$ cat src/rtl/watch_pkg.sv
// Shared types and defaults for the watch set-mode controller.
package watch_pkg;

  typedef enum logic [1:0] {
    ST_RUN      = 2'd0,
    ST_SET_HOUR = 2'd1,
    ST_SET_MIN  = 2'd2,
    ST_SET_SEC  = 2'd3
  } state_e;

  localparam int unsigned DIGIT_W = 3;

  localparam logic [DIGIT_W-1:0] DIGIT_NONE = 3'b000;
  localparam logic [DIGIT_W-1:0] DIGIT_HOUR = 3'b100;
  localparam logic [DIGIT_W-1:0] DIGIT_MIN  = 3'b010;
  localparam logic [DIGIT_W-1:0] DIGIT_SEC  = 3'b001;

  localparam int unsigned DEF_TICK_HZ      = 100;
  localparam int unsigned DEF_TIMEOUT_S    = 10;
  localparam int unsigned DEF_BLINK_TICKS  = 50;
  localparam int unsigned DEF_REPEAT_DELAY = 50;
  localparam int unsigned DEF_REPEAT_RATE  = 10;

  // One-hot counter enable for a state; RUN enables nothing.
  function automatic logic [DIGIT_W-1:0] digit_of(input state_e s);
    logic [DIGIT_W-1:0] r;
    case (s)
      ST_SET_HOUR: r = DIGIT_HOUR;
      ST_SET_MIN:  r = DIGIT_MIN;
      ST_SET_SEC:  r = DIGIT_SEC;
      default:     r = DIGIT_NONE;
    endcase
    return r;
  endfunction

  // Digit rotation HOUR -> MIN -> SEC -> HOUR.
  function automatic state_e next_digit(input state_e s);
    state_e r;
    case (s)
      ST_SET_HOUR: r = ST_SET_MIN;
      ST_SET_MIN:  r = ST_SET_SEC;
      ST_SET_SEC:  r = ST_SET_HOUR;
      default:     r = s;
    endcase
    return r;
  endfunction

endpackage

$ cat src/rtl/btn_edge_repeat.sv
// Rising-edge detector with optional hold-to-repeat pulse generator.
// Repeat logic exists only when WATCH_SET_AUTOREPEAT_EN is defined.
module btn_edge_repeat
  import watch_pkg::*;
#(
  parameter int unsigned REPEAT_DELAY = DEF_REPEAT_DELAY,
  parameter int unsigned REPEAT_RATE  = DEF_REPEAT_RATE
) (
  input  logic clk,
  input  logic rst,
  input  logic i_tick,
  input  logic i_level,
  output logic o_edge,
  output logic o_repeat
);

  logic prev_q, prev_d;
  logic edge_q, edge_d;

  // Edge detect against the previous registered level.
  always_comb begin
    prev_d = i_level;
    edge_d = i_level & ~prev_q;
  end

  // Previous level resets high so a held button gives no edge after reset.
  always_ff @(posedge clk) begin
    if (rst) begin
      prev_q <= 1'b1;
      edge_q <= 1'b0;
    end else begin
      prev_q <= prev_d;
      edge_q <= edge_d;
    end
  end

  assign o_edge = edge_q;

`ifdef WATCH_SET_AUTOREPEAT_EN
  localparam int unsigned RPT_MAX = (REPEAT_DELAY > REPEAT_RATE) ? REPEAT_DELAY : REPEAT_RATE;
  localparam int unsigned RPT_W   = $clog2(RPT_MAX + 1);

  logic             armed_q, armed_d;
  logic [RPT_W-1:0] rpt_cnt_q, rpt_cnt_d;
  logic             rpt_q, rpt_d;

  // Count ticks down from the edge: first DELAY, then every RATE while held.
  always_comb begin
    armed_d   = armed_q;
    rpt_cnt_d = rpt_cnt_q;
    rpt_d     = 1'b0;
    if (!i_level) begin
      armed_d   = 1'b0;
      rpt_cnt_d = '0;
    end else if (edge_d) begin
      armed_d   = 1'b1;
      rpt_cnt_d = RPT_W'(REPEAT_DELAY);
    end else if (armed_q && i_tick) begin
      if (rpt_cnt_q <= RPT_W'(1)) begin
        rpt_d     = 1'b1;
        rpt_cnt_d = RPT_W'(REPEAT_RATE);
      end else begin
        rpt_cnt_d = rpt_cnt_q - RPT_W'(1);
      end
    end
  end

  // Repeat state registers.
  always_ff @(posedge clk) begin
    if (rst) begin
      armed_q   <= 1'b0;
      rpt_cnt_q <= '0;
      rpt_q     <= 1'b0;
    end else begin
      armed_q   <= armed_d;
      rpt_cnt_q <= rpt_cnt_d;
      rpt_q     <= rpt_d;
    end
  end

  assign o_repeat = rpt_q;
`else
  logic unused_ok;
  assign unused_ok = ^{i_tick, REPEAT_DELAY[0], REPEAT_RATE[0]};
  assign o_repeat  = 1'b0;
`endif

endmodule

$ cat src/rtl/watch_set_ctrl.sv
// Watch set-mode controller: selects the digit being edited, issues
// inc/dec/clear pulses, blinks the selected digit and times out to RUN.
// Optional hold-to-repeat on up/down: define WATCH_SET_AUTOREPEAT_EN.
module watch_set_ctrl
  import watch_pkg::*;
#(
  parameter int unsigned TICK_HZ      = DEF_TICK_HZ,
  parameter int unsigned TIMEOUT_S    = DEF_TIMEOUT_S,
  parameter int unsigned BLINK_TICKS  = DEF_BLINK_TICKS,
  parameter int unsigned REPEAT_DELAY = DEF_REPEAT_DELAY,
  parameter int unsigned REPEAT_RATE  = DEF_REPEAT_RATE
) (
  input  logic               clk,
  input  logic               rst,
  input  logic               i_tick,
  input  logic               btn_mode,
  input  logic               btn_next,
  input  logic               btn_clear,
  input  logic               btn_up,
  input  logic               btn_down,
  output logic               o_set_mode,
  output logic [DIGIT_W-1:0] o_digit_en,
  output logic               o_inc,
  output logic               o_dec,
  output logic               o_clear,
  output logic               o_run,
  output logic               o_blink
);

  localparam int unsigned TO_LIMIT = TIMEOUT_S * TICK_HZ;
  localparam int unsigned TO_W     = $clog2(TO_LIMIT + 1);
  localparam int unsigned BL_W     = $clog2(BLINK_TICKS + 1);
  localparam int unsigned HOLD_W   = 2;

  logic [2:0]         lvl;
  logic [2:0]         prev_q, prev_d;
  logic [2:0]         edge_q, edge_d;
  logic               up_edge, up_rep, dn_edge, dn_rep;
  logic               mode_ev, next_ev, clr_ev, up_ev, dn_ev, any_ev;
  state_e             state_q, state_d;
  logic [DIGIT_W-1:0] digit_q, digit_d;
  logic [TO_W-1:0]    to_cnt_q, to_cnt_d;
  logic [BL_W-1:0]    bl_cnt_q, bl_cnt_d;
  logic [HOLD_W-1:0]  hold_q, hold_d;
  logic               blink_q, blink_d;
  logic               run_q, run_d;
  logic               set_mode_q, set_mode_d;
  logic               inc_q, inc_d;
  logic               dec_q, dec_d;
  logic               clear_q, clear_d;

  btn_edge_repeat #(
    .REPEAT_DELAY (REPEAT_DELAY),
    .REPEAT_RATE  (REPEAT_RATE)
  ) u_up (
    .clk      (clk),
    .rst      (rst),
    .i_tick   (i_tick),
    .i_level  (btn_up),
    .o_edge   (up_edge),
    .o_repeat (up_rep)
  );

  btn_edge_repeat #(
    .REPEAT_DELAY (REPEAT_DELAY),
    .REPEAT_RATE  (REPEAT_RATE)
  ) u_dn (
    .clk      (clk),
    .rst      (rst),
    .i_tick   (i_tick),
    .i_level  (btn_down),
    .o_edge   (dn_edge),
    .o_repeat (dn_rep)
  );

  assign lvl     = {btn_mode, btn_next, btn_clear};
  assign mode_ev = edge_q[2];
  assign next_ev = edge_q[1];
  assign clr_ev  = edge_q[0];
  assign up_ev   = up_edge | up_rep;
  assign dn_ev   = dn_edge | dn_rep;
  assign any_ev  = mode_ev | next_ev | clr_ev | up_ev | dn_ev;

  // Plain edge detect for mode/next/clear.
  always_comb begin
    prev_d = lvl;
    edge_d = lvl & ~prev_q;
  end

  // Next state, prioritised commands, timeout, blink and enable-stability tracking.
  always_comb begin
    state_d  = state_q;
    to_cnt_d = to_cnt_q;
    bl_cnt_d = bl_cnt_q;
    blink_d  = blink_q;
    hold_d   = hold_q;
    inc_d    = 1'b0;
    dec_d    = 1'b0;
    clear_d  = 1'b0;

    if (state_q == ST_RUN) begin
      if (mode_ev) state_d = ST_SET_HOUR;
    end else begin
      if (mode_ev) begin
        state_d = ST_RUN;
      end else if (next_ev) begin
        state_d = next_digit(state_q);
      end else if (clr_ev) begin
        clear_d = (hold_q >= HOLD_W'(2));
      end else if (up_ev && !dn_ev) begin
        inc_d = 1'b1;
      end else if (dn_ev && !up_ev) begin
        dec_d = 1'b1;
      end
      if (!any_ev && i_tick && (to_cnt_q == TO_W'(TO_LIMIT - 1))) state_d = ST_RUN;
    end

    if ((state_d == ST_RUN) || any_ev) begin
      to_cnt_d = '0;
    end else if (i_tick) begin
      to_cnt_d = to_cnt_q + TO_W'(1);
    end

    digit_d = digit_of(state_d);

    // Cycles the current enable value has been on the output, saturating.
    if (digit_d != digit_q) begin
      hold_d = HOLD_W'(1);
    end else if (hold_q != '1) begin
      hold_d = hold_q + HOLD_W'(1);
    end

    if (state_d == ST_RUN) begin
      blink_d  = 1'b0;
      bl_cnt_d = '0;
    end else if (digit_d != digit_q) begin
      blink_d  = 1'b1;
      bl_cnt_d = '0;
    end else if (i_tick) begin
      if (bl_cnt_q == BL_W'(BLINK_TICKS - 1)) begin
        blink_d  = ~blink_q;
        bl_cnt_d = '0;
      end else begin
        bl_cnt_d = bl_cnt_q + BL_W'(1);
      end
    end

    run_d      = (state_d == ST_RUN);
    set_mode_d = (state_d != ST_RUN);
  end

  // State and registered outputs.
  always_ff @(posedge clk) begin
    if (rst) begin
      state_q    <= ST_RUN;
      prev_q     <= '1;
      edge_q     <= '0;
      digit_q    <= DIGIT_NONE;
      to_cnt_q   <= '0;
      bl_cnt_q   <= '0;
      hold_q     <= '0;
      blink_q    <= 1'b0;
      run_q      <= 1'b1;
      set_mode_q <= 1'b0;
      inc_q      <= 1'b0;
      dec_q      <= 1'b0;
      clear_q    <= 1'b0;
    end else begin
      state_q    <= state_d;
      prev_q     <= prev_d;
      edge_q     <= edge_d;
      digit_q    <= digit_d;
      to_cnt_q   <= to_cnt_d;
      bl_cnt_q   <= bl_cnt_d;
      hold_q     <= hold_d;
      blink_q    <= blink_d;
      run_q      <= run_d;
      set_mode_q <= set_mode_d;
      inc_q      <= inc_d;
      dec_q      <= dec_d;
      clear_q    <= clear_d;
    end
  end

  assign o_set_mode = set_mode_q;
  assign o_digit_en = digit_q;
  assign o_inc      = inc_q;
  assign o_dec      = dec_q;
  assign o_clear    = clear_q;
  assign o_run      = run_q;
  assign o_blink    = blink_q;

endmodule

$ cat config.mk
export PLATFORM = ihp-sg13g2
export DESIGN_NAME = watch_set_ctrl
export DESIGN_NICKNAME = d
export VERILOG_FILES = /design/src/rtl/watch_pkg.sv /design/src/rtl/btn_edge_repeat.sv /design/src/rtl/watch_set_ctrl.sv
export SDC_FILE = /design/constraint.sdc
export NUM_CORES = 1
export LEC_CHECK = 0
export BUFFER_PORTS_ARGS = -buffer_cell sg13g2_buf_2
export CAP_MARGIN = 20
export CORE_MARGIN = 24
export CORE_UTILIZATION = 30
export CTS_CLUSTER_DIAMETER = 50
export DETAILED_ROUTE_END_ITERATION = 6
export PLACE_DENSITY_LB_ADDON = 0.2
export SLEW_MARGIN = 20
export SYNTH_ARGS = -nofsm -noshare
export SYNTH_HDL_FRONTEND = slang
export SYNTH_HIERARCHICAL = 1
export SYNTH_SLANG_ARGS = --single-unit
$ cat constraint.sdc
create_clock -name clk -period 1.48 [get_ports clk]
set_input_delay 0.37 -clock clk [delete_from_list [all_inputs] [get_ports clk]]
set_output_delay 0.37 -clock clk [all_outputs]
set_load 0.005 [all_outputs]
==> key figures <==
Worst setup path
  – Worst EP required: 1580 ps
  – Crit-path cells: or4_1, nor4_2, nand2_2, a21o_1, or4_1, buf_1, nor3_1
  – Kind of end point of the critical path: flip-flop
  – CP startpoint kind: flip-flop
  – Slowest stage cell, crit path: or4_1
  – CP peak stage delay: approximately 270 ps
  – WP data arrival: approximately 1500 ps
  – Worst path top cell family by delay: simple AND/OR/NAND/NOR gates
  – Critical Path Most Common Cell: or4_1
  – Crit-path max FO: 5
  – CP Class: flip-flop to flip-flop
  – Buf/Inv on CP: 1

Pwr
  – Net Sw Frac: approximately 15%
  – Power Total: 1977 uW
  – Clk pwr share: 23.5%
  – PwrDens: roughly 500 mW/mm^2
  – Lkg Pwr: approximately 0.43 uW
  – Comb pwr share: 3.6%
  – Internal: about 1700 uW
  – Sequential power share: 72.9%
  – Maximum vdd drop: between 0.002 and 0.003 V
  – P_sw: ~290 uW

Synthesis
  – Post-synthesis area per instance: around 18 sq um
  – YS warnings: 5
  – Post-synth cell types: 36
  – Post-synth top flop: dfrbpq_1
  – Post-Syn Instances: about 180
  – Yosys reg bits: 39
  – Seq/Total Area, Yosys: between 50 and 60%
  – Mapped Area: between 0.003 and 0.004 sq mm

Clocking
  – Hold_buf cts: 0
  – # H-tree levels: 3
  – CTS tree: built
  – Worst-skew pair later-pin latency: 230 ps
  – Clk slew on worst S/H paths: approximately 40 ps
  – Clock Path Buffers: 2
  – CTS Buf Count: 9
  – Root Driver: buf_4
  – CTS sink cnt: 39

Route
  – WL Metal3: approximately 2100 um
  – Metal2 WL: 2533 um
  – Routed wire length: around 4600 um
  – DRT Pass-1 Iters: 4
  – Metal4 WL: about 10 um
  – WL per Instance: approximately 18 um
  – Iter 0 DRT Violations: between 50 and 60
  – DRC: 0
  – Post-DRT Antenna Nets: 0
  – Vias/cell: approximately 4.9
  – DR vias: 1263

Global route
  – Tot GR Track Use: under 10%
  – Vias in the first global route: 1289
  – First-pass GRT wire length: 7423 um
  – Largest net degree at the start of global routing: 9
  – GRT overflow: 0
  – Initial antenna violation count: 0

Floorplan
  – Die area: approximately 0.023 sq mm
  – Die width: roughly 150 um
  – Initial Util: a little under a third
  – Core Footprint: approximately 0.011 sq mm
  – Top Ports: 17
  – Die Y: approximately 150 um
  – Well Taps: 0
  – Site row count: 27

Timing
  – Slew headroom: about nine tenths
  – Crit path time final: around 1400 ps
  – Slew Limit Fails: 0
  – F_max: 0.7122 GHz
  – Final setup viols: 0
  – Final Hold Viols: 0
  – Pins over their fanout limit: 0
  – Worst slew pin tran: 237.0 ps
  – Final worst-path cycle share: 94.87%
  – Fin Clk Skew: 7.964 ps

Layout
  – Final core utilization: 36.97%
  – Most common cell after layout, fill and taps aside: tiehi
  – ANT cells: 0
  – Most frequent cells in the layout: 39 x tiehi, 35 x dfrbpq_1, 27 x nor2_1
  – Final nets: 266
  – Share of layout cells above drive strength 1: 15.56%
  – Final instance area: 0.003966 sq mm
  – Area added between synthesis and finish: 19.32%

Run status
  – Status: finished, final reports clean

Place
  – IO buf count: 16
  – GP Congestion: ~0.47
  – Post-Place Cell Area: 0.003778 sq mm
  – HPWL Detailed: about 3400 um

Min path
  – Worst min path class: flip-flop to flip-flop

Run
  – Maxcap violations: 0
==> power groups by stage <==
stage,sequential [uW],combinational [uW],clock (uW)
global placement,1460,68.0,0
CTS,1440,68.6,484
finish,1440,70.7,465
floorplan,1460,47.8,0
global route,1440,82.0,534
detailed placement,1460,68.3,0
==> synthesized netlist by cell type, drive strengths merged (6+ instances only) <==
master | instances | share of area, %
a21oi | 9 | 2.5
buf | 7 | 2.3
dfrbpq | 39 | 57
inv | 9 | 1.6
nand2 | 10 | 2.3
nor2 | 27 | 5.9
nor2b | 6 | 1.6
nor3 | 12 | 3.7
or2 | 6 | 1.6
xnor2 | 12 | 5.2
xor2 | 7 | 3.1
==> metal layers <==
| metal | share of wire [%] | up-vias | track usage [%] |
|---|---|---|---|
| Metal5 | 0 | - | 0 |
| Metal3 | 45 | 7 | 5.147 |
| Metal1 | - | 743 | - |
| Metal4 | 0.22 | 0 | 0 |
| Metal2 | 55 | 513 | 6.802 |
==> registers in the layout (all words and copies together), names as in the netlist <==
signal       flops
bl_cnt_q         6
edge_q           3
hold_q           2
o_blink          1
o_clear          1
o_dec            1
o_digit_en       3
o_inc            1
o_run            1
o_set_mode       1
prev_q           3
state_q          2
to_cnt_q        10
u_dn/o_edge      1
u_dn/prev_q      1
u_up/o_edge      1
u_up/prev_q      1
==> cell families (layout without fill, tap and decap cells) <==
group / Yosys count / count (layout) / synth area share [%]
and+or+nand+nor: 87 / 87 / 24.24
DFF: 39 / 39 / 57.48
xor gates and xnor gates: 19 / 19 / 8.297
buffers and inverters: 16 / 55 / 3.930
AOI/OAI and AO/OA: 15 / 15 / 4.420
other: 5 / 41 / 1.092
muxes: 1 / 1 / 0.5459
==> metrics by stage <==
stage	setup WS (ps)	TNS, ps	cells	hold slack [ps]
after floorplan	183.6	0	218	217.0
after detailed placement	15.76	0	242	222.7
after CTS	99.50	0	252	233.3
after global routing	-10.16	-10.16	257	244.3
after global placement	46.39	0	242	224.0
final	75.91	0	257	231.0
==> worst reg2reg max path: stages (launching register included) <==
cell and delay [ps]:
dfrbpq_1 180, or4_1 240, nor4_2 190, nand2_2 80, a21o_1 120, or4_1 270, buf_1 90, nor3_1 100
==> path summary, 6_finish.rpt <==
check             startpoint          end  slack (ps)  cells after the start
hold reg to reg    prev_q[2]    edge_q[2]         230                      1
setup reg to reg   edge_q[1]  bl_cnt_q[1]          80                      7
hold / removal     prev_q[2]    edge_q[2]         230                      1
setup / recovery   edge_q[1]  bl_cnt_q[1]          80                      7
==> area by class of cell <==
class                           count  area (sq um)
Clock buffer                        9         130.6
Clock inverter                      1         5.443
Timing Repair Buffer               36         308.4
Fill cell                         720          6762
Inverter                            9         52.62
Sequential cell                    39          1918
Multi-Input combinational cell    122          1254
Tie cell                           41         297.6
==> timing repair <==
item                       in CTS  in global routing
gates resized for setup         0                  6
setup endpoints to repair       0                  1
setup buffers                   0                  5
(Power assumes the default switching activity.)
